Note: the PDK is modified. The flow below ran on ASAP7 with modified .lib files, in which the cells' delays, pin capacitances and power were randomly rescaled. The results are therefore not those of the original ASAP7. The other PDK files (.lef, .gds, wire RC) are unchanged.

===== config.mk =====
export PLATFORM = asap7
export DESIGN_NAME = vga_timing_gen
export DESIGN_NICKNAME = d
export VERILOG_FILES = /design/src/rtl/vga_timing_gen_pkg.sv /design/src/rtl/timing_axis.sv /design/src/rtl/vga_timing_gen.sv
export SDC_FILE = /design/constraint.sdc
export NUM_CORES = 1
export LEC_CHECK = 0
export ABC_AREA = 0
export BUFFER_PORTS_ARGS = -buffer_cell BUFx2_ASAP7_75t_R
export CORE_AREA = 1 1 10.5 8.8
export CORNER = TC
export DETAILED_ROUTE_END_ITERATION = 6
export DIE_AREA = 0 0 11.5 9.8
export PLACE_DENSITY_LB_ADDON = 0.05
export SYNTH_ARGS = -nofsm -noshare
export SYNTH_HDL_FRONTEND = slang
export SYNTH_HIERARCHICAL = 1
export SYNTH_MINIMUM_KEEP_SIZE = 0
export SYNTH_SLANG_ARGS = --single-unit
export TC_NLDM_LIB_FILES = /design/modified/asap7sc7p5t_AO_RVT_TT_nldm_211120.lib /design/modified/asap7sc7p5t_INVBUF_RVT_TT_nldm_220122.lib /design/modified/asap7sc7p5t_OA_RVT_TT_nldm_211120.lib /design/modified/asap7sc7p5t_SIMPLE_RVT_TT_nldm_211120.lib /design/modified/asap7sc7p5t_SEQ_RVT_TT_nldm_220123.lib
export TNS_END_PERCENT = 20

===== constraint.sdc =====
# times in ps, capacitances in fF
create_clock -name clk -period 1100 [get_ports clk]
set_clock_uncertainty 15 [all_clocks]
set_input_delay 55 -clock clk [delete_from_list [all_inputs] [get_ports clk]]
set_output_delay 55 -clock clk [all_outputs]
set_load 1 [all_outputs]

===== src/rtl/vga_timing_gen_pkg.sv =====
// vga_timing_gen_pkg: shared 640x480@60 timing defaults and axis total helper
package vga_timing_gen_pkg;
  localparam int H_ACTIVE_D = 640;
  localparam int H_FP_D     = 16;
  localparam int H_SYNC_D   = 96;
  localparam int H_BP_D     = 48;
  localparam int V_ACTIVE_D = 480;
  localparam int V_FP_D     = 10;
  localparam int V_SYNC_D   = 2;
  localparam int V_BP_D     = 33;
  localparam int CW_D       = 10;
  function automatic int axis_total(input int a, input int f, input int s, input int b);
    return a + f + s + b;
  endfunction
endpackage


===== src/rtl/timing_axis.sv =====
// timing_axis: one counter axis (active, front porch, sync, back porch) with registered sync decode; ports: clk, reset_n, i_adv, i_restart -> o_cnt, o_sync, o_wrap, o_nxt_act, o_nxt_zero
module timing_axis
  import vga_timing_gen_pkg::*;
#(
  parameter int ACTIVE = H_ACTIVE_D,
  parameter int FP     = H_FP_D,
  parameter int SYNC   = H_SYNC_D,
  parameter int BP     = H_BP_D,
  parameter bit POL    = 1'b0,
  parameter int CW     = CW_D
) (
  input  logic          clk,
  input  logic          reset_n,
  input  logic          i_adv,
  input  logic          i_restart,
  output logic [CW-1:0] o_cnt,
  output logic          o_sync,
  output logic          o_wrap,
  output logic          o_nxt_act,
  output logic          o_nxt_zero
);
  localparam int TOTAL = axis_total(ACTIVE, FP, SYNC, BP);
  localparam logic [CW-1:0] LAST    = CW'(TOTAL - 1);
  localparam logic [CW-1:0] SYNC_LO = CW'(ACTIVE + FP);
  localparam logic [CW-1:0] SYNC_HI = CW'(ACTIVE + FP + SYNC);
  localparam logic [CW-1:0] ACT_END = CW'(ACTIVE);
  logic [CW-1:0] r_cnt;
  logic [CW-1:0] w_nxt;
  logic          r_sync;
  assign o_wrap     = i_adv && (r_cnt == LAST);
  assign w_nxt      = i_restart ? '0 : o_wrap ? '0 : i_adv ? r_cnt + CW'(1) : r_cnt;
  assign o_nxt_act  = w_nxt < ACT_END;
  assign o_nxt_zero = w_nxt == '0;
  // sync is decoded from the next count so it lines up with o_cnt
  always_ff @(posedge clk or negedge reset_n)
    if (!reset_n) begin
      r_cnt  <= '0;
      r_sync <= ~POL;
    end else begin
      r_cnt  <= w_nxt;
      r_sync <= (w_nxt >= SYNC_LO && w_nxt < SYNC_HI) ? POL : ~POL;
    end
  assign o_cnt  = r_cnt;
  assign o_sync = r_sync;
endmodule


===== src/rtl/vga_timing_gen.sv =====
// vga_timing_gen: VGA raster timing; ports: clk, reset_n, pix_en, restart -> x, y, hsync, vsync, active, line_start, frame_start, frame_cnt
module vga_timing_gen
  import vga_timing_gen_pkg::*;
#(
  parameter int H_ACTIVE = H_ACTIVE_D,
  parameter int H_FP     = H_FP_D,
  parameter int H_SYNC   = H_SYNC_D,
  parameter int H_BP     = H_BP_D,
  parameter int V_ACTIVE = V_ACTIVE_D,
  parameter int V_FP     = V_FP_D,
  parameter int V_SYNC   = V_SYNC_D,
  parameter int V_BP     = V_BP_D,
  parameter bit HS_POL   = 1'b0,
  parameter bit VS_POL   = 1'b0,
  parameter int CW       = CW_D
) (
  input  logic          clk,
  input  logic          reset_n,
  input  logic          pix_en,
  input  logic          restart,
  output logic [CW-1:0] x,
  output logic [CW-1:0] y,
  output logic          hsync,
  output logic          vsync,
  output logic          active,
  output logic          line_start,
  output logic          frame_start,
  output logic [7:0]    frame_cnt
);
  logic       w_h_wrap, w_v_wrap, w_h_act, w_v_act, w_h_zero, w_v_zero;
  logic       r_active, r_line_start, r_frame_start;
  logic [7:0] r_frame_cnt;
  timing_axis #(.ACTIVE(H_ACTIVE), .FP(H_FP), .SYNC(H_SYNC), .BP(H_BP), .POL(HS_POL), .CW(CW)) u_h (
    .clk(clk), .reset_n(reset_n), .i_adv(pix_en), .i_restart(restart),
    .o_cnt(x), .o_sync(hsync), .o_wrap(w_h_wrap), .o_nxt_act(w_h_act), .o_nxt_zero(w_h_zero)
  );
  // vertical axis steps only when the horizontal axis wraps
  timing_axis #(.ACTIVE(V_ACTIVE), .FP(V_FP), .SYNC(V_SYNC), .BP(V_BP), .POL(VS_POL), .CW(CW)) u_v (
    .clk(clk), .reset_n(reset_n), .i_adv(w_h_wrap), .i_restart(restart),
    .o_cnt(y), .o_sync(vsync), .o_wrap(w_v_wrap), .o_nxt_act(w_v_act), .o_nxt_zero(w_v_zero)
  );
  // combined flags registered from the axes' next-value decode, reset matches pixel (0,0)
  always_ff @(posedge clk or negedge reset_n)
    if (!reset_n) begin
      r_active      <= 1'b1;
      r_line_start  <= 1'b1;
      r_frame_start <= 1'b1;
      r_frame_cnt   <= '0;
    end else begin
      r_active      <= w_h_act && w_v_act;
      r_line_start  <= w_h_zero;
      r_frame_start <= w_h_zero && w_v_zero;
      r_frame_cnt   <= r_frame_cnt + 8'(w_v_wrap && !restart);
    end
  assign active      = r_active;
  assign line_start  = r_line_start;
  assign frame_start = r_frame_start;
  assign frame_cnt   = r_frame_cnt;
endmodule


===== asap7_excerpts/config.mk =====
# Excerpt of asap7/config.mk
# A value set with ?= is a default, which the design's own settings replace.
export DONT_USE_CELLS          = *x1p*_ASAP7* *xp*_ASAP7*
export DONT_USE_CELLS          += SDF* ICG*
export PLACE_DENSITY ?= 0.60
export MIN_ROUTING_LAYER       ?= M2
export MIN_CLK_ROUTING_LAYER   ?= M4
export MAX_ROUTING_LAYER       ?= M7

===== asap7_excerpts/tech.lef =====
# Excerpt of asap7/lef/asap7_tech_1x_201209.lef
LAYER M2
  TYPE ROUTING ;
  DIRECTION HORIZONTAL ;
  WIDTH 0.018 ;
  PITCH 0.045 0.036 ;
END M2
LAYER M3
  TYPE ROUTING ;
  DIRECTION VERTICAL ;
  PITCH 0.036 ;
  WIDTH 0.018 ;
END M3
LAYER M4
  TYPE ROUTING ;
  DIRECTION HORIZONTAL ;
  PITCH 0.048 ;
  WIDTH 0.024 ;
END M4
LAYER M5
  TYPE ROUTING ;
  DIRECTION VERTICAL ;
  PITCH 0.048 ;
  WIDTH 0.024 ;
END M5
LAYER M6
  TYPE ROUTING ;
  DIRECTION HORIZONTAL ;
  PITCH 0.064 ;
  WIDTH 0.032 ;
END M6
LAYER M7
  TYPE ROUTING ;
  DIRECTION VERTICAL ;
  PITCH 0.064 ;
  WIDTH 0.032 ;
  TYPE ROUTING ;
  DIRECTION VERTICAL ;
END M7
# Excerpt of asap7/lef/asap7sc7p5t_28_R_1x_220121a.lef
SITE asap7sc7p5t
  CLASS CORE ;
  SIZE 0.054 BY 0.270 ;
END asap7sc7p5t

===== asap7_excerpts/setRC.tcl =====
# Excerpt of asap7/setRC.tcl
# Resistance in kohm and capacitance in fF, per um of wire. Final timing uses extracted values instead.
set_layer_rc -layer M2 -resistance 4.62311E-02 -capacitance 1.84542E-01
set_layer_rc -layer M3 -resistance 3.63251E-02 -capacitance 1.53955E-01
set_layer_rc -layer M4 -resistance 2.03083E-02 -capacitance 1.89434E-01
set_layer_rc -layer M5 -resistance 1.93005E-02 -capacitance 1.71593E-01
set_layer_rc -layer M6 -resistance 1.18619E-02 -capacitance 1.76146E-01
set_layer_rc -layer M7 -resistance 1.25311E-02 -capacitance 1.47030E-01
set_wire_rc -signal -resistance 3.23151E-02 -capacitance 1.73323E-01
set_wire_rc -clock -resistance 5.13971E-02 -capacitance 1.44549E-01

===== asap7_excerpts/modified/cells.lib =====
/* modified .lib: these are not the original PDK's values */
/* Excerpt of the modified library that the flow read. Cells: for some kinds of gate, the type with
   the most total area after synthesis of the first run. Some cells of the worst setup path after
   layout of the first run are included. Delay tables are given for some arcs of that path, cut to
   the rows and columns near its slews and loads. Of an arc's conditions, only those that set its
   delay on the path are kept. Further tables are examples, with their first few index points only.
   Units and nominal conditions, the same in each file, are given once. Other cells, attributes and
   tables are omitted. */
/* /design/modified/asap7sc7p5t_AO_RVT_TT_nldm_211120.lib (modified) */
library (asap7sc7p5t_AO_RVT_TT_nldm_211120) {
  delay_model : table_lookup;
  capacitive_load_unit (1,ff);
  leakage_power_unit : "1pW";
  time_unit : "1ps";
  voltage_unit : "1V";
  input_threshold_pct_fall : 50;
  input_threshold_pct_rise : 50;
  nom_voltage : 0.7;
  output_threshold_pct_fall : 50;
  output_threshold_pct_rise : 50;
  slew_lower_threshold_pct_fall : 10;
  slew_lower_threshold_pct_rise : 10;
  slew_upper_threshold_pct_fall : 90;
  slew_upper_threshold_pct_rise : 90;
  lu_table_template (delay_template_7x7_x1) {
    variable_1 : input_net_transition;
    variable_2 : total_output_net_capacitance;
  }
  cell (AO21x1_ASAP7_75t_R) {
    area : 0.08748;
    leakage_power () {
      value : 122.546;
    }
    pin (Y) {
      direction : output;
      function : "(A1 * A2) + (B)";
      max_capacitance : 46.08;
      timing () {
        related_pin : "A1";
        timing_sense : positive_unate;
        timing_type : combinational;
        cell_rise (delay_template_7x7_x1) {
          index_1 ("5, 10");
          index_2 ("0.72, 1.44, 2.88");
          values ( \
            "14.3042, 17.1118, 22.2134", \
            "15.2547, 18.0609, 23.1578" \
          );
        }
      }
    }
    pin (A1) {
      direction : input;
      capacitance : 0.67835;
    }
    pin (A2) {
      direction : input;
      capacitance : 0.695424;
    }
    pin (B) {
      direction : input;
      capacitance : 0.696299;
    }
  }
}
/* /design/modified/asap7sc7p5t_INVBUF_RVT_TT_nldm_220122.lib (modified) */
library (asap7sc7p5t_INVBUF_RVT_TT_nldm_211120) {
  lu_table_template (delay_template_7x7_x1) {
    variable_1 : input_net_transition;
    variable_2 : total_output_net_capacitance;
  }
  power_lut_template (power_template_7x7_x1) {
    variable_1 : input_transition_time;
    variable_2 : total_output_net_capacitance;
  }
  cell (BUFx6f_ASAP7_75t_R) {
    area : 0.1458;
    leakage_power () {
      value : 519.775;
    }
    pin (Y) {
      direction : output;
      function : "A";
      max_capacitance : 184.32;
      timing () {
        related_pin : "A";
        timing_sense : positive_unate;
        timing_type : combinational;
        cell_rise (delay_template_7x7_x1) {
          index_1 ("5, 10, 20");
          index_2 ("2.88, 5.76, 11.52");
          values ( \
            "12.6325, 14.7149, 18.3721", \
            "14.1211, 16.1993, 19.8617", \
            "16.9639, 19.0337, 22.6809" \
          );
        }
      }
    }
    pin (A) {
      direction : input;
      capacitance : 1.28707;
    }
  }
  cell (INVx1_ASAP7_75t_R) {
    area : 0.04374;
    leakage_power () {
      value : 55.2515;
    }
    pin (Y) {
      direction : output;
      function : "!A";
      max_capacitance : 46.08;
      timing () {
        related_pin : "A";
        timing_sense : negative_unate;
        timing_type : combinational;
        cell_rise (delay_template_7x7_x1) {
          index_1 ("5, 10, 20");
          index_2 ("0.72, 1.44, 2.88");
          values ( \
            "4.62779, 6.59364, 10.4356", \
            "5.82857, 7.78265, 11.5996", \
            "7.76744, 10.23, 14.1803" \
          );
        }
      }
      internal_power () {
        related_pin : "A";
        rise_power (power_template_7x7_x1) {
          index_1 ("5, 10");
          index_2 ("0.72, 1.44");
          values ( \
            "0.178717, 0.183393", \
            "0.170868, 0.17528" \
          );
        }
      }
    }
    pin (A) {
      direction : input;
      capacitance : 0.743914;
    }
  }
}
/* /design/modified/asap7sc7p5t_OA_RVT_TT_nldm_211120.lib (modified) */
library (asap7sc7p5t_OA_RVT_TT_nldm_211120) {
  lu_table_template (delay_template_7x7_x1) {
    variable_1 : input_net_transition;
    variable_2 : total_output_net_capacitance;
  }
  cell (OA33x2_ASAP7_75t_R) {
    area : 0.1458;
    pin (Y) {
      direction : output;
      function : "(A1 * B1) + (A1 * B2) + (A1 * B3) + (A2 * B1) + (A2 * B2) + (A2 * B3) + (A3 * B1) + (A3 * B2) + (A3 * B3)";
      max_capacitance : 92.16;
      timing () {
        related_pin : "B1";
        timing_sense : positive_unate;
        timing_type : combinational;
        when : "(A1 * !A2 * !A3 * !B2 * !B3)";
        cell_rise (delay_template_7x7_x1) {
          index_1 ("20, 40");
          index_2 ("1.44, 2.88, 5.76");
          values ( \
            "34.8309, 39.2986, 46.8776", \
            "42.3169, 46.7359, 54.2465" \
          );
        }
      }
    }
    pin (A1) {
      direction : input;
      capacitance : 0.562171;
    }
    pin (A2) {
      direction : input;
      capacitance : 0.529555;
    }
    pin (A3) {
      direction : input;
      capacitance : 0.599981;
    }
    pin (B1) {
      direction : input;
      capacitance : 0.59826;
    }
    pin (B2) {
      direction : input;
      capacitance : 0.57713;
    }
    pin (B3) {
      direction : input;
      capacitance : 0.637724;
    }
  }
  cell (OAI21x1_ASAP7_75t_R) {
    area : 0.11664;
    leakage_power () {
      value : 277.368;
    }
    pin (Y) {
      direction : output;
      function : "(!A1 * !A2) + (!B)";
      max_capacitance : 46.08;
    }
    pin (A1) {
      direction : input;
      capacitance : 1.21252;
    }
    pin (A2) {
      direction : input;
      capacitance : 1.03822;
    }
    pin (B) {
      direction : input;
      capacitance : 1.36325;
    }
  }
}
/* /design/modified/asap7sc7p5t_SIMPLE_RVT_TT_nldm_211120.lib (modified) */
library (asap7sc7p5t_SIMPLE_RVT_TT_nldm_211120) {
  lu_table_template (delay_template_7x7_x1) {
    variable_1 : input_net_transition;
    variable_2 : total_output_net_capacitance;
  }
  power_lut_template (power_template_7x7_x1) {
    variable_1 : input_transition_time;
    variable_2 : total_output_net_capacitance;
  }
  cell (AND2x2_ASAP7_75t_R) {
    area : 0.08748;
    leakage_power () {
      value : 232.168;
    }
    pin (Y) {
      direction : output;
      function : "(A * B)";
      max_capacitance : 92.16;
    }
    pin (A) {
      direction : input;
      capacitance : 0.410827;
    }
    pin (B) {
      direction : input;
      capacitance : 0.447374;
    }
  }
  cell (AND3x2_ASAP7_75t_R) {
    area : 0.10206;
    pin (Y) {
      direction : output;
      function : "(A * B * C)";
      max_capacitance : 92.16;
      timing () {
        related_pin : "B";
        timing_sense : positive_unate;
        timing_type : combinational;
        cell_rise (delay_template_7x7_x1) {
          index_1 ("10, 20, 40");
          index_2 ("1.44, 2.88");
          values ( \
            "30.8031, 35.2879", \
            "33.2635, 37.7293", \
            "37.9321, 42.4184" \
          );
        }
      }
    }
    pin (A) {
      direction : input;
      capacitance : 0.501889;
    }
    pin (B) {
      direction : input;
      capacitance : 0.468184;
    }
    pin (C) {
      direction : input;
      capacitance : 0.496497;
    }
  }
  cell (NAND2x1_ASAP7_75t_R) {
    area : 0.08748;
    leakage_power () {
      value : 128.642;
    }
    pin (Y) {
      direction : output;
      function : "(!A) + (!B)";
      max_capacitance : 46.08;
      timing () {
        related_pin : "A";
        timing_sense : negative_unate;
        timing_type : combinational;
        cell_rise (delay_template_7x7_x1) {
          index_1 ("5, 10");
          index_2 ("0.72, 1.44, 2.88");
          values ( \
            "10.6884, 13.7415, 19.6965", \
            "12.4553, 15.6086, 21.5437" \
          );
        }
      }
    }
    pin (A) {
      direction : input;
      capacitance : 0.831754;
    }
    pin (B) {
      direction : input;
      capacitance : 0.831878;
    }
  }
  cell (NOR2x1_ASAP7_75t_R) {
    area : 0.08748;
    leakage_power () {
      value : 114.067;
    }
    pin (Y) {
      direction : output;
      function : "(!A * !B)";
      max_capacitance : 46.08;
    }
    pin (A) {
      direction : input;
      capacitance : 1.1816;
    }
    pin (B) {
      direction : input;
      capacitance : 1.20027;
    }
  }
  cell (NOR2x2_ASAP7_75t_R) {
    area : 0.1458;
    pin (Y) {
      direction : output;
      function : "(!A * !B)";
      max_capacitance : 92.16;
      timing () {
        related_pin : "A";
        timing_sense : negative_unate;
        timing_type : combinational;
        cell_rise (delay_template_7x7_x1) {
          index_1 ("20, 40, 80, 160");
          index_2 ("1.44, 2.88, 5.76");
          values ( \
            "9.98198, 12.4191, 16.7381", \
            "12.3618, 15.2874, 20.3967", \
            "15.4264, 19.2981, 25.6906", \
            "18.7685, 24.1417, 32.7502" \
          );
        }
      }
    }
    pin (A) {
      direction : input;
      capacitance : 2.27833;
    }
    pin (B) {
      direction : input;
      capacitance : 2.41998;
    }
  }
  cell (OR2x2_ASAP7_75t_R) {
    area : 0.08748;
    pin (Y) {
      direction : output;
      function : "(A) + (B)";
      max_capacitance : 92.16;
      timing () {
        related_pin : "B";
        timing_sense : positive_unate;
        timing_type : combinational;
        cell_rise (delay_template_7x7_x1) {
          index_1 ("10, 20, 40");
          index_2 ("1.44, 2.88, 5.76");
          values ( \
            "15.4698, 18.2005, 23.0032", \
            "18.1165, 20.7753, 25.5646", \
            "22.5205, 25.2361, 30.0744" \
          );
        }
      }
    }
    pin (A) {
      direction : input;
      capacitance : 0.456045;
    }
    pin (B) {
      direction : input;
      capacitance : 0.468688;
    }
  }
  cell (OR3x1_ASAP7_75t_R) {
    area : 0.08748;
    leakage_power () {
      value : 115.58;
    }
    pin (Y) {
      direction : output;
      function : "(A) + (B) + (C)";
      max_capacitance : 46.08;
    }
    pin (A) {
      direction : input;
      capacitance : 0.532358;
    }
    pin (B) {
      direction : input;
      capacitance : 0.497756;
    }
    pin (C) {
      direction : input;
      capacitance : 0.498013;
    }
  }
  cell (TIEHIx1_ASAP7_75t_R) {
    area : 0.04374;
    leakage_power () {
      value : 1.15742;
    }
    pin (H) {
      direction : output;
      function : "1";
    }
  }
  cell (XNOR2x2_ASAP7_75t_R) {
    area : 0.16038;
    leakage_power () {
      value : 423.401;
    }
    pin (Y) {
      direction : output;
      function : "(A * B) + (!A * !B)";
      max_capacitance : 92.16;
      timing () {
        related_pin : "A";
        timing_sense : positive_unate;
        timing_type : combinational;
        when : "B";
        cell_rise (delay_template_7x7_x1) {
          index_1 ("5, 10");
          index_2 ("1.44, 2.88, 5.76");
          values ( \
            "15.4174, 18.0193, 22.4877", \
            "16.2303, 18.8319, 23.3011" \
          );
        }
      }
      internal_power () {
        related_pin : "B";
        when : "!A";
        rise_power (power_template_7x7_x1) {
          index_1 ("5, 10, 20");
          index_2 ("1.44, 2.88, 5.76");
          values ( \
            "0.499485, 0.50748, 0.515336", \
            "0.495447, 0.50311, 0.510678", \
            "0.4895, 0.497163, 0.505162" \
          );
        }
      }
    }
    pin (A) {
      direction : input;
      capacitance : 0.904569;
    }
    pin (B) {
      direction : input;
      capacitance : 0.874524;
    }
  }
}
/* /design/modified/asap7sc7p5t_SEQ_RVT_TT_nldm_220123.lib (modified) */
library (asap7sc7p5t_SEQ_RVT_TT_nldm_220123) {
  lu_table_template (delay_template_7x7) {
    variable_1 : input_net_transition;
    variable_2 : total_output_net_capacitance;
  }
  power_lut_template (passive_power_template_7x1) {
    variable_1 : input_transition_time;
  }
  cell (DFFASRHQNx1_ASAP7_75t_R) {
    area : 0.37908;
    leakage_power () {
      value : 340.495;
    }
    pin (QN) {
      direction : output;
      function : "IQN";
      max_capacitance : 46.08;
      timing () {
        related_pin : "CLK";
        timing_sense : non_unate;
        timing_type : rising_edge;
        cell_fall (delay_template_7x7) {
          index_1 ("20, 40");
          index_2 ("1.44, 2.88, 5.76");
          values ( \
            "40.4588, 46.276, 54.8721", \
            "44.0844, 49.9033, 58.502" \
          );
        }
      }
    }
    pin (CLK) {
      direction : input;
      capacitance : 0.486044;
      internal_power () {
        when : "(!D * !RESETN * !SETN * !QN)";
        rise_power (passive_power_template_7x1) {
          index_1 ("5, 10");
          values ( \
            "0.419212, 0.41465" \
          );
        }
      }
    }
    pin (D) {
      direction : input;
      capacitance : 0.589763;
    }
    pin (RESETN) {
      direction : input;
      capacitance : 0.776779;
    }
    pin (SETN) {
      direction : input;
      capacitance : 1.13342;
    }
    ff (IQN,IQNN) {
      clear : "!SETN";
      clocked_on : "CLK";
      next_state : "!D";
      preset : "!RESETN";
    }
  }
}

# results with the modified .lib
**The excerpt's cells in the synthesized netlist of the first run**

Instances and area:

| cell type | count | area of all instances (µm²) |
|---|---|---|
| DFFASRHQNx1 | 33 | 12.510 |
| INVx1 | 46 | 2.012 |
| XNOR2x2 | 10 | 1.604 |
| OR3x1 | 13 | 1.137 |
| NOR2x1 | 10 | 0.875 |
| AND2x2 | 7 | 0.612 |
| OAI21x1 | 5 | 0.583 |
| BUFx6f | 3 | 0.437 |
| OR2x2 | 5 | 0.437 |
| AO21x1 | 4 | 0.350 |
| NAND2x1 | 4 | 0.350 |
| NOR2x2 | 1 | 0.146 |
| OA33x2 | 1 | 0.146 |
| TIEHIx1 | 3 | 0.131 |
| AND3x2 | 1 | 0.102 |
| types not in the excerpt (23) | 55 | 6.576 |
| total | 201 | 28.008 |

**Cell delays on the worst setup path of the routed design of the first run**

Loads are pin plus wire capacitance. Wire resistance can move a delay away from a plain table lookup.

- Kind: flip-flop to flip-flop
- Launch clock arrival: 45.0 ps

Arc by arc:

| cell type | timing arc | edge in and out | input wire delay (ps) | input slew (ps) | fanout | load capacitance (fF) | cell delay (ps) | output arrival (ps) |
|---|---|---|---|---|---|---|---|---|
| DFFASRHQNx1 | CLK to QN | rise to fall | 0.0 | 29.7 | 4 | 2.88 | 47.9 | 92.9 |
| OR3x1 | C to Y | fall to fall | 0.3 | 24.8 | 1 | 0.56 | 24.7 | 117.9 |
| OR4x1 | D to Y | fall to fall | 0.0 | 8.5 | 11 | 10.93 | 59.9 | 177.8 |
| NOR2x2 | A to Y | fall to rise | 1.1 | 68.4 | 7 | 5.64 | 23.7 | 202.7 |
| AND3x1 | A to Y | rise to rise | 0.5 | 28.8 | 1 | 0.95 | 31.1 | 234.4 |
| AND5x2 | D to Y | rise to rise | 0.1 | 16.2 | 3 | 3.64 | 49.8 | 284.2 |
| OR2x2 | B to Y | rise to rise | 0.2 | 27.9 | 6 | 5.27 | 26.3 | 310.8 |
| OA33x2 | B1 to Y | rise to rise | 0.4 | 23.4 | 1 | 0.53 | 33.3 | 344.5 |
| AND4x1 | C to Y | rise to rise | 0.0 | 12.3 | 1 | 0.54 | 31.3 | 375.8 |
| AND3x2 | B to Y | rise to rise | 0.0 | 13.6 | 1 | 0.50 | 28.8 | 404.6 |
| AND2x2 | B to Y | rise to rise | 0.0 | 11.4 | 1 | 0.77 | 21.0 | 425.6 |

- Arrival: 425.6 ps
- Required time: 1119.6 ps
- Slack: 694.0 ps

# results with the modified .lib
==> results of run 1 <==
-- per-layer routing --
layer,global-route usage (%),part of all wire [%],vias to the layer above
M1,-,-,744
M3,9.79,43,90
M7,0,0,-
M5,1.76,2.7,0
M4,2.46,8.4,27
M2,14.6,46,1055
M6,0,0,0
-- synthesized netlist by cell type (2+ instances only) --
cell type     n
INVx1        46
DFFASRHQNx1  33
OR3x1        13
OAI21x1       5
XNOR2x1       3
AND2x4        2
TIEHIx1       3
OR4x1         9
OA21x2        3
OR4x2         2
XNOR2x2      10
BUFx3         2
OR2x2         5
AND4x1        4
OR5x1         5
OA211x2       2
XOR2x2        2
NAND2x1       4
NOR2x1       10
AO21x1        4
AND3x1        7
AOI21x1       2
BUFx2         2
BUFx6f        3
AND2x2        7
-- cells by family (layout without fill, tap and decap cells) --
| kind of cell | count (synthesis) | after routing | synth area share (%) |
|---|---|---|---|
| flops | 33 | 33 | 44.7 |
| buf+inv | 54 | 91 | 10.1 |
| other cells | 3 | 33 | 0.469 |
| simple gates | 75 | 75 | 26.9 |
| compound gates | 21 | 21 | 9.11 |
| xor+xnor | 15 | 15 | 8.75 |
-- path summary, 6_finish.rpt --
check | startpoint | end | depth (start not counted)
setup reg to reg | u_h/o_cnt[2] | frame_start | 10
setup / recovery | u_h/o_cnt[2] | frame_start | 10
hold / removal | pix_en | u_h/o_cnt[0] | 3
max in group asynchronous | reset_n | active | 1
hold reg to reg | frame_cnt[7] | frame_cnt[7] | 2
min in group asynchronous | reset_n | u_h/o_cnt[7] | 1
-- sequential cells by signal (all words and copies together), names as in the netlist --
signal and flops:
u_h/o_cnt 10, u_v/o_cnt 10, frame_cnt 8, active 1, frame_start 1, line_start 1
u_h/o_sync 1, u_v/o_sync 1
-- critical path, stage by stage, from the launching register on --
cell,delay [ps]
DFFASRHQNx1,48
OR3x1,25
OR4x1,60
NOR2x2,24
AND3x1,31
AND5x2,50
OR2x2,26
OA33x2,33
AND4x1,31
AND3x2,29
AND2x2,21
-- layout by cell type, fill, tap and decap left out, drive strengths merged, types with 8 or more instances in the layout --
cell type / n
DFFASRHQN: 33
OR3: 13
TIEHI: 33
AND3: 8
OR4: 11
BUF: 42
AND2: 9
INV: 49
NOR2: 11
XNOR2: 13
-- power breakdown --
group	internal (mW)	total, mW	switching [mW]
clock	0.0134	0.0268	0.0134
combinational	0.00294	0.00714	0.00417
sequential	0.0361	0.0367	0.000555
-- cell type report --
type | instances | area share (%)
Tap cell | 56 | 4.86
Tie cell | 33 | 4.29
Clock buffer | 6 | 2.04
Sequential cell | 33 | 37.2
Clock inverter | 2 | 0.347
Timing Repair Buffer | 36 | 7.81
Multi-Input combinational cell | 111 | 37.3
Inverter | 47 | 6.16
-- stage by stage --
step	util, %	hold WS, ps
6_report	47.1	22.9
5_1_grt	47.1	19.3
4_1_cts	47.1	20.9
3_5_place_dp	45.9	26.0
3_3_place_gp	45.9	25.7
2_1_floorplan	-	22.9
==> results.json, run 1 <==
{
  "place_ws_ps": 685,
  "clock_latency_ps": 46,
  "wl_per_cell_um": 1.58,
  "worstMarginPinSlew_ps": 141,
  "cts_setup_buffers": 0,
  "relSlewSlack_pct": 56.1,
  "synthTopCellsByArea": "DFFASRHQNx1, INVx1, XNOR2x2",
  "stdcell_count": 324,
  "post_dp_cell_area_um2": 32.8,
  "coreArea_um2": 71.4,
  "m4_length_um": 43,
  "endpoint_kind": "flop",
  "setup_slack_ps": 694,
  "crit_type": "flop to flop",
  "placed_cells": 316,
  "fill_cells": 412,
  "numCtsBuffers": 5,
  "cts-resized-gates": 0,
  "rows": 28,
  "reg2reg_slack_ps": 694,
  "antennaDiodeCount": 0,
  "die_h_um": 9.80,
  "critical_path.startpoint_type": "flop",
  "syn_area_um2": 28.0,
  "firstDrtPassIters": 3,
  "syn2layout_area_growth_pct": 20.0,
  "setup_violations": 0,
  "synth_cells": 201,
  "path_max_fanout": 11,
  "avgSynthCellArea_um2": 0.139,
  "hp-class": "input port to flop",
  "min_period_over_period_pct": 36.9,
  "fmax_ghz": 2.46,
  "ys_seq_area_share_pct": 44.7,
  "vias": 1916,
  "start_util_pct": 39.2,
  "synth_top_cell_area_share_pct": 44.7,
  "htreeDepth": 2,
  "fin_area_um2": 33.6,
  "p_leak_nw": 37.0,
  "peakVddDrop_v": 0.000624,
  "seqCellArea_um2": 12.5,
  "ant_nets": 0,
  "ys_warn_count": 34,
  "gp_congestion": 0.553,
  "port_buffers": 36,
  "drive_gt1_share_pct": 32.5,
  "root_buffer": "BUFx2",
  "grt_max_degree": 34,
  "wl_m3_um": 220,
  "drtIter0Drc": 40,
  "wirelength_um": 511,
  "nets": 271,
  "die_x_um": 11.5,
  "die_area_um2": 113,
  "powerDensity_mw_per_mm2": 2100,
  "synth.distinct_cells": 38,
  "clkTransAtPathRegs_ps": 30,
  "multi_input_area_um2": 12.5,
  "grt_pass1_vias": 1759,
  "cts.sinks": 33,
  "synth_top_flop_cell": "DFFASRHQNx1",
  "cts_buffer_depth": 2,
  "hold_viol": 0,
  "yosys.area.top_type": "DFFASRHQNx1",
  "finalPower_mw": 0.0706,
  "grt-ovfl-total": 0,
  "dp_hpwl_um": 390,
  "min_period_ps": 406,
  "grt_pass1_wl_um": 849,
  "cap_viol_max_count": 0,
  "critical_path_arrival_ps": 426,
  "outcome": "finished clean",
  "required_ps": 1120,
  "postSynth.asyncResetShare_pct": 100,
  "cts_tree": "built",
  "cts_hold_buf": 0,
  "io_pins": 37,
  "avgViaCountPerCell": 5.91,
  "tns_ps": 0,
  "slew_viol_final": 0,
  "drc": 0,
  "grt_usage_pct": 5.79,
  "ys_ff_latch": 33,
  "rsz0062_at_grt": "no",
  "wl_m2_um": 233
}
(Power assumes the default switching activity.)
==> run 2, diff against run 1 <==
==> constraint.sdc (replaced) <==
# times in ps, capacitances in fF
create_clock -name clk -period 413 [get_ports clk]
set_clock_uncertainty 15 [all_clocks]
set_input_delay 20.65 -clock clk [delete_from_list [all_inputs] [get_ports clk]]
set_output_delay 20.65 -clock clk [all_outputs]
set_load 1 [all_outputs]
# results with the modified .lib
==> run 2 against run 1 <==
  * Total power up 140%
  * Core utilization about the same
  * Count of clock-buffer cells in the layout unchanged
==> results.json, run 2 (synthesized netlist as in run 1, its figures left out) <==
{
  "crit_type": "flop to flop",
  "avgViaCountPerCell": 6.09,
  "outcome": "finished clean",
  "place_ws_ps": 36.6,
  "vias": 1993,
  "post_dp_cell_area_um2": 32.9,
  "numCtsBuffers": 5,
  "cts_setup_buffers": 0,
  "grt_max_degree": 34,
  "min_period_over_period_pct": 92.6,
  "dp_hpwl_um": 403,
  "grt_pass1_wl_um": 868,
  "slowest_delay_ps": 52,
  "final_common_cell": "INVx1",
  "clock_latency_ps": 44,
  "coreArea_um2": 71.4,
  "slew_viol_final": 0,
  "critical_path.startpoint_type": "flop",
  "die_area_um2": 113,
  "tns_ps": 0,
  "port_buffers": 36,
  "cts-resized-gates": 0,
  "io_pins": 37,
  "setup_slack_ps": 30.5,
  "start_util_pct": 39.2,
  "critical_path_arrival_ps": 400,
  "layout_common_cells": "INVx1, BUFx2, DFFASRHQNx1, TIEHIx1, OR3x1",
  "peakVddDrop_v": 0.00137,
  "powerDensity_mw_per_mm2": 5030,
  "fmax_ghz": 2.61,
  "cap_viol_max_count": 0,
  "fin_area_um2": 33.6,
  "root_buffer": "BUFx2",
  "path_max_fanout": 7,
  "crit_chain": "INVx1 > OR5x1 > NOR2x2 > AND3x1 > AND5x2 > OR2x2 > OA33x2 > AND4x1 > AND3x2 > AND2x2",
  "drc": 0,
  "syn2layout_area_growth_pct": 20.0,
  "relSlewSlack_pct": 52.2,
  "required_ps": 431,
  "gp_congestion": 0.569,
  "htreeDepth": 2,
  "drtIter0Drc": 39,
  "p_leak_nw": 36.9,
  "min_period_ps": 383,
  "grt-ovfl-total": 0,
  "wirelength_um": 527,
  "clkTransAtPathRegs_ps": 28,
  "setup_violations": 0,
  "rows": 28,
  "grt_usage_pct": 5.92,
  "nets": 274,
  "hp-class": "input port to asynchronous set/reset pin",
  "firstDrtPassIters": 3,
  "whs_ps": 0.466,
  "die_x_um": 11.5,
  "rsz0062_at_grt": "no",
  "die_h_um": 9.80,
  "stdcell_count": 327,
  "ant_nets": 0,
  "wl_per_cell_um": 1.61,
  "drive_gt1_share_pct": 33.2,
  "cts_hold_buf": 2,
  "finish.utilization_pct": 47.0,
  "placed_cells": 317,
  "endpoint_kind": "flop",
  "cts_tree": "built",
  "cts_buffer_depth": 2,
  "worstMarginPinSlew_ps": 153,
  "hold_viol": 0,
  "crit_slowest_cell": "OR5x1",
  "antennaDiodeCount": 0,
  "grt_pass1_vias": 1855,
  "cts.sinks": 33,
  "finalPower_mw": 0.169
}
## run 2: cell count changes in the layout (fill, tap and decap cells not counted)
| cell | previous run | this run |
|---|---|---|
| BUFx2 | 41 | 44 |
| BUFx3 | 0 | 1 |
| BUFx16f | 1 | 0 |
## run 2: final timing paths
check / start / end / slack, ps / depth (start not counted)
worst min register to register: frame_cnt[7] / frame_cnt[7] / 25 / 2
worst min-delay path: reset_n / u_h/o_cnt[5] / 0.5 / 2
min in group clk: pix_en / u_h/o_cnt[0] / 2 / 4
worst max register to register: u_h/o_cnt[5] / frame_start / 30 / 10
max in group asynchronous: reset_n / u_h/o_sync / 319 / 2
worst max-delay path: u_h/o_cnt[5] / frame_start / 30 / 10
## run 2: layer usage
layer / vias to the layer above / GRT usage [%] / wire (um)
M7: - / 0 / 0
M6: 0 / 0 / 0
M5: 0 / 1.54 / 14
M4: 26 / 2.92 / 52
M3: 102 / 10.1 / 227
M2: 1115 / 14.7 / 232
M1: 750 / - / -
## run 2: where the power goes
part | internal [mW] | leakage (nW) | switching, mW | total [mW]
clock network | 0.0192 | 0.630 | 0.0328 | 0.0521
logic | 0.00811 | 30.2 | 0.0112 | 0.0193
registers | 0.0962 | 6.09 | 0.00156 | 0.0978
total | 0.124 | 36.9 | 0.0456 | 0.169
## run 2: worst max-delay path, delay by kind of cell (launching register included)
kind                   cells  cell delay [ps]
AOI/OAI and AO/OA          1               33
buffers and inverters      1               11
DFF                        1               49
and+or+nand+nor            8              260
## run 2: layout make-up
class | instances | area [um2]
fill | 387 | 37.8
multi-input combinational | 111 | 12.5
clock inverter | 2 | 0.117
inverter | 47 | 2.07
tie | 33 | 1.44
tap | 56 | 1.63
timing repair buffer | 39 | 2.86
clock buffer | 6 | 0.437
sequential | 33 | 12.5
==> run 3, diff against run 2 <==
--- a/config.mk
+++ b/config.mk
@@ -6,11 +6,11 @@
 export NUM_CORES = 1
 export LEC_CHECK = 0
 export ABC_AREA = 0
-export BUFFER_PORTS_ARGS = -buffer_cell BUFx2_ASAP7_75t_R
 export CORE_AREA = 1 1 10.5 8.8
 export CORNER = TC
 export DETAILED_ROUTE_END_ITERATION = 6
 export DIE_AREA = 0 0 11.5 9.8
+export DONT_BUFFER_PORTS = 1
 export PLACE_DENSITY_LB_ADDON = 0.05
 export SYNTH_ARGS = -nofsm -noshare
 export SYNTH_HDL_FRONTEND = slang
# results with the modified .lib
==> run 3 against run 2 <==
  * Combinational power fell by 6%
  * Final cell count fell by 8.9%
  * Largest cell class unchanged
  * Count of clock-buffer cells in the layout rose by 1
  * Sequential cell count did not move
  * Register-to-register slack got worse by 4 ps
  * Worst setup slack got worse by 3.9 ps
  * Worst hold slack improved by 4.5 ps
  * Non-clock buffer count fell by 29
==> results.json, run 3 (synthesized netlist as in run 1, its figures left out) <==
{
  "outcome": "finished clean",
  "drtIter0Drc": 43,
  "powerDensity_mw_per_mm2": 5630,
  "gp_congestion": 0.572,
  "die_area_um2": 113,
  "worstRegToRegCells": 10,
  "drc": 0,
  "die_h_um": 9.80,
  "firstDrtPassIters": 4,
  "final_common_cell": "INVx1",
  "cts.sinks": 33,
  "finalPower_mw": 0.178,
  "critical_path.startpoint_type": "flop",
  "peakVddDrop_v": 0.00176,
  "rows": 28,
  "critical_path_arrival_ps": 405,
  "clock_latency_ps": 45,
  "io_pins": 37,
  "cts_buffer_depth": 2,
  "cts_tree": "built",
  "rsz0062_at_grt": "no",
  "top_layer": "M5",
  "avgViaCountPerCell": 6.27,
  "slew_viol_final": 0,
  "relSlewSlack_pct": 56.2,
  "cap_viol_max_count": 0,
  "clkTransAtPathRegs_ps": 29,
  "vias": 1868,
  "fmax_ghz": 2.59,
  "crit_chain": "INVx1 > OR5x1 > NOR2x2 > AND3x1 > AND5x2 > OR2x2 > OA33x2 > AND4x1 > AND3x2 > AND2x2",
  "grt_pass1_vias": 1726,
  "endpoint_kind": "flop",
  "p_leak_nw": 32.2,
  "syn2layout_area_growth_pct": 12.9,
  "wl_per_cell_um": 1.82,
  "min_period_ps": 386,
  "min_period_over_period_pct": 93.6,
  "hold_viol": 0,
  "nets": 245,
  "layout_common_cells": "INVx1, DFFASRHQNx1, TIEHIx1",
  "coreArea_um2": 71.4,
  "root_buffer": "BUFx2",
  "crit_type": "flop to flop",
  "antennaDiodeCount": 0,
  "grt_usage_pct": 6.01,
  "fill_cells": 385,
  "grt_pass1_wl_um": 877,
  "ant_nets": 0,
  "whs_ps": 4.94,
  "start_util_pct": 39.2,
  "path_max_fanout": 7,
  "grt-ovfl-total": 0,
  "setup_violations": 0,
  "dp_hpwl_um": 397,
  "cts-resized-gates": 0,
  "crit_slowest_cell": "OR5x1",
  "m4_length_um": 60,
  "cts_setup_buffers": 0,
  "slowest_delay_ps": 53,
  "numCtsBuffers": 5,
  "grt_max_degree": 34,
  "finish.utilization_pct": 44.3,
  "tns_ps": 0,
  "hp-class": "input port to asynchronous set/reset pin",
  "wl_m2_um": 211,
  "wirelength_um": 543,
  "drive_gt1_share_pct": 25.2,
  "worstMarginPinSlew_ps": 140,
  "required_ps": 431,
  "wl_m3_um": 251,
  "htreeDepth": 2,
  "port_buffers": 0,
  "die_x_um": 11.5
}
==> run 3: area by class of cell <==
class                      instances  area, um2  share of cell area (%)
multi-input combinational        111       12.5                    39.6
sequential                        33       12.5                    39.6
inverter                          47       2.07                    6.55
tap                               56       1.63                    5.16
tie                               33       1.44                    4.56
timing repair buffer              10      0.744                    2.35
clock buffer                       7      0.612                    1.94
clock inverter                     1     0.0729                   0.231
==> run 3: worst max-delay path, delay by kind of cell, from the launching register on <==
kind | cells | cell delay [ps]
AOI/OAI and AO/OA | 1 | 34
and+or+nand+nor | 8 | 260
buffers and inverters | 1 | 13
DFF | 1 | 50
==> run 3: worst paths after layout <==
kind                         startpoint            to  slack (ps)
setup / recovery           u_h/o_cnt[5]   frame_start          27
hold / removal                  reset_n  u_h/o_cnt[7]           5
setup reg to reg           u_h/o_cnt[5]   frame_start          27
hold reg to reg            frame_cnt[7]  frame_cnt[7]          27
max in group asynchronous       reset_n    u_v/o_sync         325
min in group clk                restart    line_start           5
==> run 3: through the flow <==
step / cells / setup WS (ps) / cell area [um2]
final: 298 / 26.6 / 31.6
after global routing: 298 / 18.2 / 31.6
after CTS: 296 / 27.5 / 31.5
after detailed placement: 281 / 33.2 / 30.3
after global placement: 281 / 39.3 / 30.3
after floorplan: 231 / 34.2 / 29.3
==> run 3: per-layer routing <==
| metal | up-vias | global-route usage [%] |
|---|---|---|
| M6 | 0 | 0 |
| M5 | 0 | 1.76 |
| M1 | 690 | - |
| M7 | - | 0 |
| M3 | 127 | 11.1 |
| M2 | 1021 | 13.7 |
| M4 | 30 | 2.95 |
==> run 3: timing repair <==
action | CTS | global route
hold endpoints to repair | 58 | 2
endpoints found under the setup margin | 0 | 0
hold buffers | 7 | 2
==> run 3: power breakdown <==
| group | internal [mW] | switching [mW] | total [mW] |
|---|---|---|---|
| clock network | 0.0284 | 0.0337 | 0.0621 |
| logic | 0.00726 | 0.0108 | 0.0181 |
| registers | 0.0962 | 0.00156 | 0.0978 |
| total | 0.132 | 0.0461 | 0.178 |
